===== src/rtl/svfloat_normalize.sv =====
// Two-stage mantissa normalizer: finds the MSB, shifts the hidden bit to out_man[MAN-1] and rebases the exponent.
// Optional sticky output (OR of right-shifted-out bits) enabled by defining SVFLOAT_NORM_STICKY_EN.

module svfloat_msb #(
  parameter int WIDTH = 48,
  parameter int IDX_W = $clog2(WIDTH)
) (
  input  logic [WIDTH-1:0] value,
  output logic [IDX_W-1:0] msb
);

  // Priority scan from LSB upward so the highest set bit wins; zero input reports 0
  always_comb begin
    msb = '0;
    for (int i = 0; i < WIDTH; i++) begin
      if (value[i]) msb = IDX_W'(i);
      else          msb = msb;
    end
  end

endmodule

module svfloat_normalize #(
  parameter int IWIDTH = 48,
  parameter int MAN    = 24,
  parameter int EXP    = 10
) (
  input  logic              clk,
  input  logic              rst_n,
  input  logic              in_valid,
  output logic              in_ready,
  input  logic [IWIDTH-1:0] in_raw,
  input  logic [EXP-1:0]    in_exp,
  input  logic              in_sign,
  output logic              out_valid,
  input  logic              out_ready,
  output logic [MAN-1:0]    out_man,
  output logic [EXP-1:0]    out_exp,
  output logic              out_sign,
  output logic              out_zero,
  output logic              out_range
`ifdef SVFLOAT_NORM_STICKY_EN
  ,
  output logic              out_sticky
`endif
);

  localparam int MSB_W = $clog2(IWIDTH);
  localparam int EW    = EXP + 2;
  localparam logic signed [EW-1:0] EMAX    = EW'((1 << (EXP - 1)) - 1);
  localparam logic signed [EW-1:0] EMIN    = ~EMAX;
  localparam logic signed [EW-1:0] MAN_TOP = EW'(MAN - 1);

  logic              s1_valid_r;
  logic [IWIDTH-1:0] s1_raw_r;
  logic [EXP-1:0]    s1_exp_r;
  logic              s1_sign_r;
  logic [MSB_W-1:0]  s1_msb_r;
  logic              s1_zero_r;
  logic              s2_valid_r;

  logic [MSB_W-1:0]     msb_s;
  logic                 s1_adv_s;
  logic                 s2_adv_s;
  logic signed [EW-1:0] d_s;
  logic signed [EW-1:0] e_s;
  logic [EW-1:0]        shamt_s;
  logic [MAN-1:0]       man_s;
  logic [EXP-1:0]       exp_s;
  logic                 range_s;
  logic                 sticky_s;

  svfloat_msb #(.WIDTH(IWIDTH), .IDX_W(MSB_W)) u_msb (
    .value (in_raw),
    .msb   (msb_s)
  );

  assign s2_adv_s  = !s2_valid_r || out_ready;
  assign s1_adv_s  = !s1_valid_r || s2_adv_s;
  assign in_ready  = s1_adv_s;
  assign out_valid = s2_valid_r;

  // Stage 1 capture: raw operand plus its MSB position
  always_ff @(posedge clk or negedge rst_n) begin
    if (!rst_n) begin
      s1_valid_r <= 1'b0;
      s1_raw_r   <= '0;
      s1_exp_r   <= '0;
      s1_sign_r  <= 1'b0;
      s1_msb_r   <= '0;
      s1_zero_r  <= 1'b0;
    end else if (s1_adv_s) begin
      s1_valid_r <= in_valid;
      if (in_valid) begin
        s1_raw_r  <= in_raw;
        s1_exp_r  <= in_exp;
        s1_sign_r <= in_sign;
        s1_msb_r  <= msb_s;
        s1_zero_r <= (in_raw == {IWIDTH{1'b0}});
      end
    end
  end

  // Stage 2 datapath: shift toward MAN-1 and saturate the rebased exponent
  always_comb begin
    d_s = $signed(EW'(s1_msb_r)) - MAN_TOP;
    e_s = $signed({{2{s1_exp_r[EXP-1]}}, s1_exp_r}) + d_s;
    if (!d_s[EW-1]) begin
      shamt_s = $unsigned(d_s);
      man_s   = MAN'(s1_raw_r >> shamt_s);
    end else begin
      shamt_s = $unsigned(-d_s);
      man_s   = MAN'(s1_raw_r << shamt_s);
    end
    if (e_s > EMAX) begin
      exp_s   = EMAX[EXP-1:0];
      range_s = 1'b1;
    end else if (e_s < EMIN) begin
      exp_s   = EMIN[EXP-1:0];
      range_s = 1'b1;
    end else begin
      exp_s   = e_s[EXP-1:0];
      range_s = 1'b0;
    end
  end

`ifdef SVFLOAT_NORM_STICKY_EN
  // Sticky collects every bit dropped by a right shift
  always_comb begin
    if (!d_s[EW-1] && !s1_zero_r) sticky_s = |(s1_raw_r & ~({IWIDTH{1'b1}} << shamt_s));
    else                          sticky_s = 1'b0;
  end
`else
  assign sticky_s = 1'b0;
`endif

  // Stage 2 output registers, held while the consumer stalls
  always_ff @(posedge clk or negedge rst_n) begin
    if (!rst_n) begin
      s2_valid_r <= 1'b0;
      out_man    <= '0;
      out_exp    <= '0;
      out_sign   <= 1'b0;
      out_zero   <= 1'b0;
      out_range  <= 1'b0;
`ifdef SVFLOAT_NORM_STICKY_EN
      out_sticky <= 1'b0;
`endif
    end else if (s2_adv_s) begin
      s2_valid_r <= s1_valid_r;
      if (s1_valid_r) begin
        out_sign <= s1_sign_r;
        out_zero <= s1_zero_r;
        // A zero operand has no MSB, so its shift/exponent results are discarded
        out_man   <= s1_zero_r ? {MAN{1'b0}} : man_s;
        out_exp   <= s1_zero_r ? {EXP{1'b0}} : exp_s;
        out_range <= s1_zero_r ? 1'b0 : range_s;
`ifdef SVFLOAT_NORM_STICKY_EN
        out_sticky <= sticky_s;
`endif
      end
    end
  end

endmodule


===== config.mk =====
export PLATFORM = ihp-sg13g2
export DESIGN_NAME = svfloat_normalize
export DESIGN_NICKNAME = d
export VERILOG_FILES = /design/src/rtl/svfloat_normalize.sv
export SDC_FILE = /design/constraint.sdc
export NUM_CORES = 1
export LEC_CHECK = 0
export BUFFER_PORTS_ARGS = -buffer_cell sg13g2_buf_2
export CELL_PAD_IN_SITES_DETAIL_PLACEMENT = 1
export CELL_PAD_IN_SITES_GLOBAL_PLACEMENT = 2
export CORE_ASPECT_RATIO = 2
export CORE_UTILIZATION = 37
export CTS_CLUSTER_DIAMETER = 40
export DETAILED_ROUTE_END_ITERATION = 16
export MAX_ROUTING_LAYER = Metal4
export PLACE_DENSITY = 0.76
export SYNTH_ARGS = -nofsm -noshare
export SYNTH_HDL_FRONTEND = slang
export SYNTH_SLANG_ARGS = --single-unit

===== constraint.sdc =====
create_clock -name clk -period 1.6 [get_ports clk]
set_input_delay 0.32 -clock clk [delete_from_list [all_inputs] [get_ports clk]]
set_output_delay 0.32 -clock clk [all_outputs]
set_load 0.01 [all_outputs]

==> results of run 1 <==
-- sequential cells by signal, indices dropped and copies added, names as in the netlist --
signal      count
s1_valid_r      1
s1_msb_r        6
s1_exp_r       10
s1_zero_r       1
s1_raw_r       48
out_sign        1
out_zero        1
out_valid       1
out_man        24
out_range       1
s1_sign_r       1
out_exp        10
-- cells in the final DEF, fill, tap and decap left out, drive strengths merged --
cell type and count:
a21o 14, a21oi 67, a221oi 23, a22oi 39
and2 18, and3 8, and4 1, buf 476
dfrbpq 105, inv 33, mux2 127, mux4 62
nand2 96, nand2b 17, nand3 37, nand3b 4
nand4 1, nor2 75, nor2b 12, nor3 32
nor4 22, o21ai 68, or2 15, or3 1
or4 4, xnor2 17, xor2 2
-- metrics by stage --
stage                     TNS, ns  instances  total power [uW]  area [sq um]
after floorplan                 0       1002              6940         16400
after detailed placement    -3.35       1307              8570         19200
after CTS                 -0.0232       1341             11100         20300
after global routing        -1.96       1376             12000         21300
final                      -0.119       1376             11400         21300
after global placement      -1.56       1304              8500         19200
-- repair_timing --
item	CTS	global route
resized for setup	34	114
pin swaps	16	79
endpoints found under the setup margin	35	37
setup buffers	12	36
-- cells by family after synthesis --
| group | after synthesis | synth area share [%] |
|---|---|---|
| compound gates | 211 | 13.2 |
| buf+inv | 135 | 7.29 |
| mux | 189 | 28.4 |
| xor+xnor | 19 | 1.68 |
| simple gates | 343 | 18.0 |
| flops | 105 | 31.4 |
-- path summary, 6_finish.rpt --
kind / start / endpoint / slack (ns) / cells after the start
worst max-delay path: s1_msb_r[1] / out_man[19] / -0.03 / 11
worst min-delay path: in_exp[9] / s1_exp_r[9] / 0.28 / 2
worst max register to register: s1_msb_r[1] / out_man[19] / -0.03 / 11
worst min register to register: out_exp[0] / out_exp[0] / 0.28 / 2
max in group asynchronous: rst_n / s1_raw_r[28] / 0.61 / 4
min in group asynchronous: rst_n / s1_raw_r[9] / 0.50 / 2
-- power groups by stage --
| stage | Sequential, uW | Clock [uW] | Combinational (uW) |
|---|---|---|---|
| 2_1_floorplan | 4390 | 0 | 2550 |
| 3_3_place_gp | 4490 | 0 | 4010 |
| 3_5_place_dp | 4510 | 0 | 4060 |
| 4_1_cts | 4490 | 2390 | 4170 |
| 5_1_grt | 4550 | 2490 | 4910 |
| 6_report | 4490 | 2370 | 4580 |
-- critical path: cells and delay by family, from the launching register on --
kind | cells | cell delay, ns
flops | 1 | 0.23
xor+xnor | 1 | 0.13
simple gates | 3 | 0.42
compound gates | 2 | 0.15
mux | 2 | 0.30
buf+inv | 3 | 0.29
-- final cells by class --
cell class                      count  area (sq um)  area share, %
Sequential cell                   105          5150           24.2
Clock inverter                      7          38.1          0.179
Timing Repair Buffer              459          4810           22.6
Multi-Input combinational cell    762         10400           48.7
Clock buffer                       17           771           3.63
Inverter                           26           143          0.674
-- routing by layer --
| metal | up-vias | track usage (%) | part of all wire [%] |
|---|---|---|---|
| Metal5 | - | - | 0 |
| Metal4 | 0 | 2.31 | 11 |
| Metal2 | 4615 | 31.3 | 56 |
| Metal3 | 468 | 12.5 | 33 |
| Metal1 | 4580 | - | - |
==> results, run 1 <==
- The run finished, with violations left.
- The final reports fail on fanout limit, setup timing.
- After floorplanning, the core was divided into between 70 and 80 placement rows.
- At the end of the flow the core is filled with cells to 48.6%.
- Once the floorplan was initialized, standard cells occupied 37.5% of the core.
- The number of search-and-repair iterations in the first detailed-routing pass is 4.
- Dividing the final minimum period by the clock period gives 102%.
- Setup violations remaining at the end of the flow were counted as 6.
- The type of the worst setup path is flop to flop.
- 102 I/O pins were placed.
- By area the synthesized netlist is led by dfrbpq_1 31%, mux4_1 14%, mux2_1 14%, nand2_1 4.2%, o21ai_1 3.8%.
- At the end of the flow, the number of nets in the layout was 1434.
- For this run the aggregate overflow at the end of global routing stands at 0.
- The cell type with the highest occurrence count on the critical path is buf_8.
- The worst hold path belongs to the class primary input to flop.
- The leakage power is approximately 1.4 uW.
- The share of total power in the clock network is 20.7%.
- The type of element capturing the critical path is a flop.
- The mean cell area of the mapped netlist is 16.4 sq um.
- STA puts the critical path data required time at 1.71 ns.
- The maximum fanout along the worst path is 6.
- The number of max-fanout violations in the final report is 1.
- The core region is 43700 sq um.
- The largest vdd supply drop is 9.66 mV.
- Routability-driven placement finished with a final weighted congestion of 0.661.
- The TritonCTS clock tree is done.
- The filler cell count is 3016.
- The total number of tap cells is 0.
- The initial antenna violation count is 0.
- The arrival time at the worst endpoint is 1.74 ns.
- The critical path's largest stage delay is 0.23 ns.
- The pre-CTS setup slack is -0.187 ns.
- The netlist area before placement is 16400 sq um.
- Entering global routing, the biggest net connects 17 pins.
- The count of antenna diodes in the layout is 0.
- In this run, CTS created clock tree buffers numbering 17.
- Traced cell by cell, the critical path runs through and2_2, buf_8, xnor2_1, buf_8, buf_1, mux2_1, and3_2, a21oi_1, mux2_2, o21ai_1, nor2b_1.
- After layout, the worst setup slack is -0.0319 ns.
- Among all stages on the critical path, the largest delay is contributed by dfrbpq_2.
- The share of the Yosys chip area taken by registers is 31.4%.
- Global routing consumed, over all layers together, 15.1% of the routing resources.
- The routed length on Metal3 is ~17000 um.
- For this run, the number of Yosys warnings is 1.
- From bottom edge to top edge, the die measures 333 um.
- The internal power is 8140 uW.
- The global-route wire length before repair is between 70000 and 80000 um.
- The biggest area consumer among synthesized cells is dfrbpq_1.
- At the pin with the least slew margin, the transition time is 0.337 ns.
- Sequential cells burn about two fifths of the power.
- For this run, design rule violations remaining after detail routing come to 0.
- By instance count, the leading cell after synthesis is mux2_1.
- For this run, the leading register cell type out of synthesis is dfrbpq_1.
- The area share of the leading cell type in the synthesized netlist is 31.4%.
- Summing over every cut layer, the via total after detailed routing is between 9000 and 10000.
- The ratio of cells with drive above 1 in the final layout is 24.3%.
- The shortest period the worst path allows is ~1.6 ns.
- The top achievable clock speed is 613 MHz.
- Setup repair after global routing could not meet its margin everywhere.
- Clock-pin slew was measured on the worst setup and hold paths at 0.03 ns.
- In the routed layout, each cell is associated on average with a via count of approximately 7.
- The HPWL after detailed placement is 41800 um.
- After detailed routing, the wire length on Metal2 is 28500 um.
- The number of hold violations in the final report is 0.
- The maximum buffer depth of the clock tree is 2.
- The combinational share of power is approximately 40%.
- For this design the ratio of total power to cell area is between 500 and 600 nW/um^2.
- Counting every net in the synthesized netlist gives 1065.
- The number of sinks on the clock net is roughly 110.
- In this run the power spent charging and discharging nets is about 3300 uW.
- The number of max-slew violations in the final report was 0.
- The routed wire length is 51300 um.
- The root buffer cell chosen for the clock tree is buf_16.
- The number of input and output port buffers inserted is 101.
- The cell count after synthesis is between 1000 and 1500.
- The post-route clock skew is 0.0127 ns.
- The die is 184 um wide.
- The depth of the CTS H-tree is 4.
- The number of global-route vias before repair was 9367.
- Wire segments on Metal4 add up to 5780 um in the final route.
- The worst-case hold slack is 0.279 ns.
- The worst setup path is launched from a flop.
- The average detailed-routed wire length per instance is 37.3 um.
- Net switching is 28.8% of the power.
- For this block, the initial DRC count from the detailed router was 780.
- The antenna violation net count after detailed routing is 0.
- Compared with the post-synthesis result, the final layout area differs by 29.6%.
- The flip-flop and latch count after synthesis is between 100 and 150.
- Max-cap violations in this run came to 0.
- The die covers 61200 sq um.
- Sorting the synthesized cells by how often they occur yields 127 x mux2_1, 105 x dfrbpq_1, 94 x nand2_1.
- Hold repair after CTS inserted 0 buffers.
- The later pin in the worst-skew pair is clocked with a latency of 0.23 ns.
- The normalized max-slew margin is 86.6%.
- The number of distinct library cell variants in the gate-level netlist after synthesis is 37.
No activity file was read; power rests on OpenSTA's default activity.
==> run 2, diff against run 1 <==
--- a/config.mk
+++ b/config.mk
@@ -13,7 +13,7 @@
 export CTS_CLUSTER_DIAMETER = 40
 export DETAILED_ROUTE_END_ITERATION = 16
 export MAX_ROUTING_LAYER = Metal4
-export PLACE_DENSITY = 0.76
+export PLACE_DENSITY_LB_ADDON = 0.08
 export SYNTH_ARGS = -nofsm -noshare
 export SYNTH_HDL_FRONTEND = slang
 export SYNTH_SLANG_ARGS = --single-unit
==> run 2 against run 1 <==
  * The flow still finishes with violations (fanout limit, setup timing)
  * Power is 1.2% lower
  * Count of clock-buffer cells in the layout stayed put
  * Design area is 0.90% lower
  * Non-clock buffer count is 6 lower
  * Setup slack better by 0.019 ns
  * Fmax is 1.2% higher
  * Utilization is 0.44 points lower
  * Routed wire length is 1.1% lower
  * Die area stayed put
  * Clock skew hardly changed
  * Hold slack worse by 0.011 ns
==> results, run 2 (same netlist as run 1, synthesis figures left out) <==
- The filler cell count is 3003 (was 3016).
- The number of search-and-repair iterations in the first detailed-routing pass came to 4 (unchanged).
- The count of placed standard cells in the final layout, fillers left out is 1370 (was 1376).
- The top achievable clock speed is 620 MHz (was 613 MHz).
- The setup TNS is -0.0236 ns (was -0.119 ns).
- The initial antenna violation count is 0 (unchanged).
- Status: finished, violations left (unchanged).
- The routed length on Metal3 is 17100 um (about the same).
- The effective utilization at floorplan is 37.5% (unchanged).
- The number of hold violations in the final report is 0 (unchanged).
- The minimum setup slack among reg-to-reg paths is -0.01 ns (was -0.03 ns).
- The number of max-fanout violations in the final report is 1 (unchanged).
- The maximum buffer depth of the clock tree is 2 (unchanged).
- The area added between synthesis and finish came to 28.5% (was 29.6%).
- The source-to-sink clock delay at the later pin of the worst-skew pair is 0.23 ns (about the same).
- The number of buffers added by the clock tree synthesis step is 17 (unchanged).
- The worst path required time came to 1.68 ns (was 1.71 ns).
- The number of global-route vias before repair is 9582 (was 9367).
- The core area was 43700 sq um (unchanged).
- The die area is 61200 sq um (unchanged).
- The pre-CTS setup slack is -0.265 ns (was -0.187 ns).
- The worst hold path endpoint is s1_valid_r (was s1_exp_r[9]).
- Regs by FF count: s1_raw_r (48), out_man (24) (unchanged).
- The portion of the clock cycle consumed by the worst path in the final layout was 101% (was 102%).
- The largest net degree at the start of global routing is 17 (unchanged).
- Unrepaired setup endpoints after global routing: true (unchanged).
- The final net count is 1428 (was 1434).
- Top library cells by usage in the layout, fill and taps aside: 218 x buf_1, 159 x buf_2, 121 x mux2_1 (was 216 x buf_1, 167 x buf_2, 120 x mux2_1).
- The maximum fanout along the worst path is 4 (was 6).
- The antenna violation net count after detailed routing is 0 (unchanged).
- The largest vdd supply drop is 15.2 mV (was 9.66 mV).
- The type of the worst setup path is flop to flop (unchanged).
- Violated checks: fanout limit, setup timing (unchanged).
- The DRC violation count after routing is 0 (unchanged).
- The die height is 333 um (unchanged).
- The overall fraction of global-route tracks in use is 15.3% (was 15.1%).
- The cell depth of the worst hold path came to 2 (unchanged).
- The number of vias after detailed routing is 9425 (was 9663).
- The routed length on Metal4 is 4590 um (was 5780 um).
- The die width is 184 um (unchanged).
- The post-route clock skew came to 0.0131 ns (was 0.0127 ns).
- The hold path startpoint is in_valid (was in_exp[9]).
- The global-route wire length before repair is 73700 um (was 73300 um).
- The commonest non-fill, non-tap cell in the layout is buf_1 (unchanged).
- The routed wire length is 50800 um (was 51300 um).
- The count of final setup violators was 3 (was 6).
- The number of max-cap violations is 0 (unchanged).
- The class of the most critical hold timing path is primary input to flop (unchanged).
- The final RePlAce weighted congestion was 0.647 (was 0.661).
- The shortest period the worst path allows is 1.61 ns (was 1.63 ns).
- The destination of the worst register-to-register timing path is out_exp[7] (was out_man[19]).
- The flip-flop count of the largest register after layout was 48 (unchanged).
- The number of max-slew violations in the final report is 0 (unchanged).
- The total half-perimeter wirelength after legalization and detailed placement is 43000 um (was 41800 um).
- The overall overflow remaining after global route is 0 (unchanged).
- The type of element capturing the critical path was a flop (unchanged).
- The arrival time at the worst endpoint is 1.70 ns (was 1.74 ns).
- The count of antenna diodes in the layout is 0 (unchanged).
- The routed length on Metal2 is 29000 um (was 28500 um).
- The via density per instance is 6.88 (was 7.02).
- The total number of tap cells was 0 (unchanged).
- The cell area power density is 536 nW/um^2 (was 538 nW/um^2).
- The register name with the most flops is s1_raw_r (unchanged).
- The TritonCTS clock tree is done (unchanged).
- The number of instances in the placed design was 1312 (was 1307).
- The smallest setup slack after layout is -0.0127 ns (was -0.0319 ns).
- The element type at the critical path start is a flop (unchanged).
- The number of sinks on the clock net is 105 (unchanged).
- The startpoint of the lowest-slack register-to-register path is s1_msb_r[0] (was s1_msb_r[1]).
- The transition time of the tightest slew-check pin came to 0.307 ns (was 0.337 ns).
- The cell at the root of the clock tree is buf_16 (unchanged).
- The ratio of cells with drive above 1 in the final layout was 23.0% (was 24.3%).
- The leakage power is 1.45 uW (was 1.43 uW).
- The path depth of the worst reg2reg path is 12 (was 11).
- The number of DRC violations after detailed-routing iteration 0 was 689 (was 780).
- The boundary pin count is 102 (unchanged).
- The number of input and output port buffers inserted is 101 (unchanged).
- The depth of the CTS H-tree came to 4 (unchanged).
- The number of standard-cell rows in the floorplan was 78 (unchanged).
- The average detailed-routed wire length per instance was 37.1 um (was 37.3 um).
- The normalized max-slew margin is 87.8% (was 86.6%).
- The clock input transition at the sequential cells of the worst setup and hold paths came to 0.03 ns (about the same).
-- run 2: worst max path at each step --
stage,startpoint,end,slack [ns],depth (start not counted)
final,s1_msb_r[0],out_exp[7],-0.01,12
after global routing,s1_msb_r[1],out_exp[7],-0.09,12
after CTS,s1_msb_r[0],out_man[20],-0.00003,11
after detailed placement,s1_msb_r[0],out_man[21],-0.26,11
after global placement,s1_msb_r[0],out_man[21],-0.25,11
after floorplan,s1_msb_r[0],out_man[20],0.07,10
-- run 2: worst max-delay path, cell delays in order, from the launching register on --
cell	delay (ns)
dfrbpq_2	0.20
and2_2	0.13
buf_8	0.09
buf_1	0.08
a221oi_1	0.15
buf_2	0.13
buf_8	0.08
nand2_2	0.04
o21ai_1	0.07
and3_1	0.17
a221oi_1	0.08
nor2b_1	0.09
a221oi_1	0.15
-- run 2: layout make-up --
type                    instances  area, sq um  area share [%]
flip-flops and latches        105         5150            24.4
clock inverters                 7         38.1           0.181
clock buffers                  17          771            3.66
repair buffers                453         4670            22.2
inverters                      26          143           0.680
multi-input cells             762        10300            48.9
-- run 2: where the power goes --
group / switching [uW] / internal, uW / total, uW
Clock: 812 / 1550 / 2360
Sequential: 317 / 4150 / 4470
Combinational: 2090 / 2370 / 4460
Total: 3220 / 8070 / 11300
-- run 2: layer usage --
layer,vias up,global-route usage (%),share of wire [%]
Metal2,4505,31.4,57
Metal1,4567,-,-
Metal4,0,1.85,9.0
Metal3,353,13.1,34
Metal5,-,-,0
-- run 2: repair_timing --
action	4_1_cts	5_1_grt
gates resized for setup	49	62
setup buffers	14	28
pin swaps	22	57
gates cloned	0	0
hold buffers	0	0
setup endpoints to repair	29	34
-- run 2: stage by stage --
step                power, uW  utilization (%)  instance area, sq um  hold slack (ns)
floorplan                6940                -                 16400            0.283
global placement         8610             44.2                 19300            0.271
detailed placement       8670             44.2                 19300            0.275
CTS                     11200             46.7                 20400            0.239
global route            11800             48.2                 21100            0.215
finish                  11300             48.2                 21100            0.268
==> run 3, diff against run 2 <==
--- a/config.mk
+++ b/config.mk
@@ -5,11 +5,12 @@
 export SDC_FILE = /design/constraint.sdc
 export NUM_CORES = 1
 export LEC_CHECK = 0
+export ABC_AREA = 1
 export BUFFER_PORTS_ARGS = -buffer_cell sg13g2_buf_2
 export CELL_PAD_IN_SITES_DETAIL_PLACEMENT = 1
 export CELL_PAD_IN_SITES_GLOBAL_PLACEMENT = 2
 export CORE_ASPECT_RATIO = 2
-export CORE_UTILIZATION = 37
+export CORE_UTILIZATION = 33
 export CTS_CLUSTER_DIAMETER = 40
 export DETAILED_ROUTE_END_ITERATION = 16
 export MAX_ROUTING_LAYER = Metal4
==> constraint.sdc (replaced) <==
create_clock -name clk -period 1.6 [get_ports clk]
set_input_delay 0.32 -clock clk [delete_from_list [all_inputs] [get_ports clk]]
set_output_delay 0.32 -clock clk [all_outputs]
set_load 0.05 [all_outputs]
==> run 3 against run 2 <==
  * The run still ends with fanout limit, setup timing unresolved
  * Flip-flop and latch count stayed put
  * Utilization down 2.4 points
  * First-iteration DRC count grew 15%
  * Design area grew 2.3%
  * Critical endpoint is now out_exp[3]
  * Largest power group is now combinational cells
==> results, run 3 <==
- The class of the most critical hold timing path is primary input to flop (unchanged).
- The number of DRC violations after detailed-routing iteration 0 came to 795 (was 689).
- The post-synthesis net count was 1403 (was 1065).
- Top library cells by usage in the layout, fill and taps aside: 392 x buf_1, 258 x nand2_1, 203 x o21ai_1 (was 218 x buf_1, 159 x buf_2, 121 x mux2_1).
- The multiplexer share of the synthesized area is 4.16% (was 28.4%).
- The global-route wire length before repair is 76600 um (was 73700 um).
- The path depth of the worst reg2reg path is 22 (was 12).
- The shortest period the worst path allows is 2.17 ns (was 1.61 ns).
- The element type at the critical path start was a flop (unchanged).
- The post-synthesis share of cell area spent on xor and xnor gates is 1.39% (was 1.68%).
- The via density per instance came to 5.82 (was 6.88).
- The number of input and output port buffers inserted is 101 (unchanged).
- The most frequently used cell type in the post-synthesis netlist is nand2_1 (was mux2_1).
- The leakage power is 1.52 uW (was 1.45 uW).
- Status: finished, violations left (unchanged).
- The destination of the worst register-to-register timing path is out_exp[3] (was out_exp[7]).
- The source-to-sink clock delay at the later pin of the worst-skew pair is 0.23 ns (about the same).
- The filler cell count was 3656 (was 3003).
- The flip-flop count of the largest register after layout came to 48 (unchanged).
- The routed wire length is 51600 um (was 50800 um).
- The worst setup path startpoint is s1_msb_r[0] (unchanged).
- The post-route clock skew came to 0.0156 ns (was 0.0131 ns).
- The post-layout instance area is 21600 sq um (was 21100 sq um).
- The timing endpoint of the critical path is out_exp[3] (was out_exp[7]).
- The top achievable clock speed is 461 MHz (was 620 MHz).
- The number of distinct library cell variants in the gate-level netlist after synthesis is 34 (was 37).
- The setup TNS came to -16.60 ns (was -0.0236 ns).
- The clock input transition at the sequential cells of the worst setup and hold paths is 0.03 ns (about the same).
- The routed length on Metal4 is 3490 um (was 4590 um).
- The maximum buffer depth of the clock tree is 2 (unchanged).
- The die area was 65000 sq um (was 61200 sq um).
- The final RePlAce weighted congestion came to 0.623 (was 0.647).
- The number of vias after detailed routing came to 10900 (was 9425).
- The total power is 12100 uW (was 11300 uW).
- The average detailed-routed wire length per instance was 27.5 um (was 37.1 um).
- The cell area after placement came to 19700 sq um (was 19300 sq um).
- The routed length on Metal3 came to 17300 um (was 17100 um).
- Regs by FF count: s1_raw_r (48), out_man (24) (unchanged).
- The depth of the CTS H-tree was 4 (unchanged).
- The area share of the leading cell type in the synthesized netlist came to 32.7% (was 31.4%).
- Violated checks: fanout limit, setup timing (unchanged).
- The largest net degree at the start of global routing is 17 (unchanged).
- The main flop type after synthesis is dfrbpq_1 (unchanged).
- The number of hold-repair buffers added at the cts stage was 0 (unchanged).
- The hold path startpoint is in_exp[0] (was in_valid).
- The boundary pin count is 102 (unchanged).
- The maximum fanout along the worst path is 6 (was 4).
- The post-synthesis sequential area ratio is 32.7% (was 31.4%).
- Unrepaired setup endpoints after global routing: true (unchanged).
- The main combinational cell family by area after synthesis is simple AND/OR/NAND/NOR gates (was multiplexers).
- Most common library cells after synthesis: 307 x nand2_1, 203 x o21ai_1, 132 x inv_1 (was 127 x mux2_1, 105 x dfrbpq_1, 94 x nand2_1).
- The number of standard-cell rows in the floorplan is 81 (was 78).
- The number of global-route vias before repair is 10900 (was 9582).
- The biggest area consumer among synthesized cells is dfrbpq_1 (unchanged).
- The minimum setup slack among reg-to-reg paths is -0.57 ns (was -0.01 ns).
- The post-synthesis simple-gate area fraction came to 29.0% (was 18.0%).
- The total number of tap cells came to 0 (unchanged).
- The total half-perimeter wirelength after legalization and detailed placement came to 44600 um (was 43000 um).
- The routed length on Metal2 is 30800 um (was 29000 um).
- The antenna violation net count after detailed routing is 0 (unchanged).
- The cell at the root of the clock tree is buf_16 (unchanged).
- The transition time of the tightest slew-check pin is 0.291 ns (was 0.307 ns).
- The netlist area before placement came to 15700 sq um (was 16400 sq um).
- The synthesized-area fraction occupied by ao, oa, aoi and oai cells came to 23.1% (was 13.2%).
- The count of antenna diodes in the layout is 0 (unchanged).
- The initial antenna violation count is 0 (unchanged).
- The core area was 47000 sq um (was 43700 sq um).
- The number of max-cap violations is 0 (unchanged).
- The count of placed standard cells in the final layout, fillers left out is 1874 (was 1370).
- Dominant cells by area after synthesis: dfrbpq_1 33%, nand2_1 14%, o21ai_1 12%, a21oi_1 7.0%, nor2_1 5.4% (was dfrbpq_1 31%, mux4_1 14%, mux2_1 14%, nand2_1 4.2%, o21ai_1 3.8%).
- The number of buffers added by the clock tree synthesis step is 17 (unchanged).
- The number of hold violations in the final report was 0 (unchanged).
- The normalized max-slew margin is 88.4% (was 87.8%).
- The smallest setup slack after layout is -0.568 ns (was -0.0127 ns).
- The startpoint of the lowest-slack register-to-register path is s1_msb_r[0] (unchanged).
- The register name with the most flops is s1_raw_r (unchanged).
- The largest vdd supply drop was 16.6 mV (was 15.2 mV).
- The count of yosys warnings during synthesis is 1 (unchanged).
- The number of sinks on the clock net is 105 (unchanged).
- The final net count is 1932 (was 1428).
- The type of element capturing the critical path is a flop (unchanged).
- The overall overflow remaining after global route is 0 (unchanged).
- The number of instances in the placed design is 1800 (was 1312).
- The TritonCTS clock tree was done (unchanged).
- The number of search-and-repair iterations in the first detailed-routing pass is 5 (was 4).
- The area added between synthesis and finish is 37.2% (was 28.5%).
- The cell count after synthesis is 1340 (was 1002).
- The commonest non-fill, non-tap cell in the layout is buf_1 (unchanged).
- The worst path required time is 1.71 ns (was 1.68 ns).
- The effective utilization at floorplan is 33.4% (was 37.5%).
- The count of final setup violators is 37 (was 3).
- The die height is 344 um (was 333 um).
- The flip-flop and latch count after synthesis is 105 (unchanged).
- The type of the worst setup path is flop to flop (unchanged).
- The area of combinational cells with multiple inputs was 9440 sq um (was 10300 sq um).
- The footprint of the flip-flops and latches is 5150 sq um (about the same).
- The portion of the clock cycle consumed by the worst path in the final layout is 135% (was 101%).
- The arrival time at the worst endpoint was 2.28 ns (was 1.70 ns).
- The cell area power density is 564 nW/um^2 (was 536 nW/um^2).
- The DRC violation count after routing was 0 (unchanged).
- The number of max-fanout violations in the final report came to 1 (unchanged).
- The die width is 189 um (was 184 um).
- The ratio of cells with drive above 1 in the final layout is 19.5% (was 23.0%).
- The number of max-slew violations in the final report is 0 (unchanged).
- The mean cell area of the mapped netlist is 11.7 sq um (was 16.4 sq um).
- The overall fraction of global-route tracks in use is 14.7% (was 15.3%).
-- run 3: changes by cell type in the layout (fill, tap and decap cells not counted), moves of 43 or more --
cell | previous run | this run
nand2_1 | 86 | 258
o21ai_1 | 68 | 203
nand2_2 | 10 | 53
mux4_1 | 62 | 0
mux2_1 | 121 | 34
buf_1 | 218 | 392
inv_1 | 32 | 129
-- run 3: final cells by class --
cell class	instances	area share, %
inverter	139	3.89
timing repair buffer	598	24.7
clock buffer	17	3.58
sequential	105	23.9
multi-input combinational	1008	43.8
clock inverter	7	0.177
-- run 3: through the flow --
stage                     utilization, %  hold slack, ns  setup slack [ns]
after global placement              41.9           0.275            -0.634
after global routing                45.8           0.187            -0.706
after detailed placement            41.9           0.285            -0.642
after floorplan                        -           0.266            -0.303
after CTS                           45.2           0.186            -0.540
final                               45.8           0.260            -0.568
-- run 3: repair_timing --
action | 4_1_cts | 5_1_grt
cloned | 0 | 0
resized for setup | 80 | 45
pin swaps | 53 | 47
setup endpoints to repair | 37 | 37
setup buffers | 38 | 19
-- run 3: cell families (layout without fill, tap and decap cells) --
family	count (synthesis)	count (layout)
compound gates	377	377
xor+xnor	15	15
buf+inv	227	761
flops	105	105
mux	36	36
simple gates	580	580
-- run 3: per-layer routing --
| layer | part of all wire [%] | vias to the layer above | GRT usage, % |
|---|---|---|---|
| Metal4 | 6.8 | 0 | 0.583 |
| Metal1 | - | 5551 | - |
| Metal5 | 0 | - | - |
| Metal2 | 60 | 4998 | 31.6 |
| Metal3 | 34 | 351 | 12.6 |
-- run 3: worst max-delay path: stages, from the launching register on --
cell and delay, ns:
dfrbpq_2 0.20, nand2_2 0.09, buf_8 0.10, xnor2_1 0.18, buf_2 0.14, xnor2_1 0.08
nor2b_2 0.10, a21oi_2 0.08, nor2b_2 0.04, a21oi_2 0.08, nand2_2 0.06, nand2_2 0.04
a21oi_2 0.08, a21oi_2 0.09, nor2b_2 0.04, a21oi_2 0.07, inv_2 0.04, nor4_2 0.18
inv_4 0.07, buf_8 0.09, a21oi_2 0.06, nor2b_1 0.04, a21o_1 0.10
-- run 3: worst min-delay path by stage --
stage              endpoint  slack, ns  cells after the start
6_report        s1_exp_r[0]       0.26                      3
5_1_grt         s1_exp_r[0]       0.19                      3
4_1_cts         s1_exp_r[0]       0.19                      3
3_5_place_dp       out_sign       0.28                      2
3_3_place_gp       out_zero       0.28                      2
2_1_floorplan  s1_raw_r[40]       0.27                      2
-- run 3: report_power, final --
part | switching, uW | total [uW] | internal, uW
clock network | 828 | 2380 | 1550
registers | 223 | 4590 | 4370
logic | 3160 | 5180 | 2020
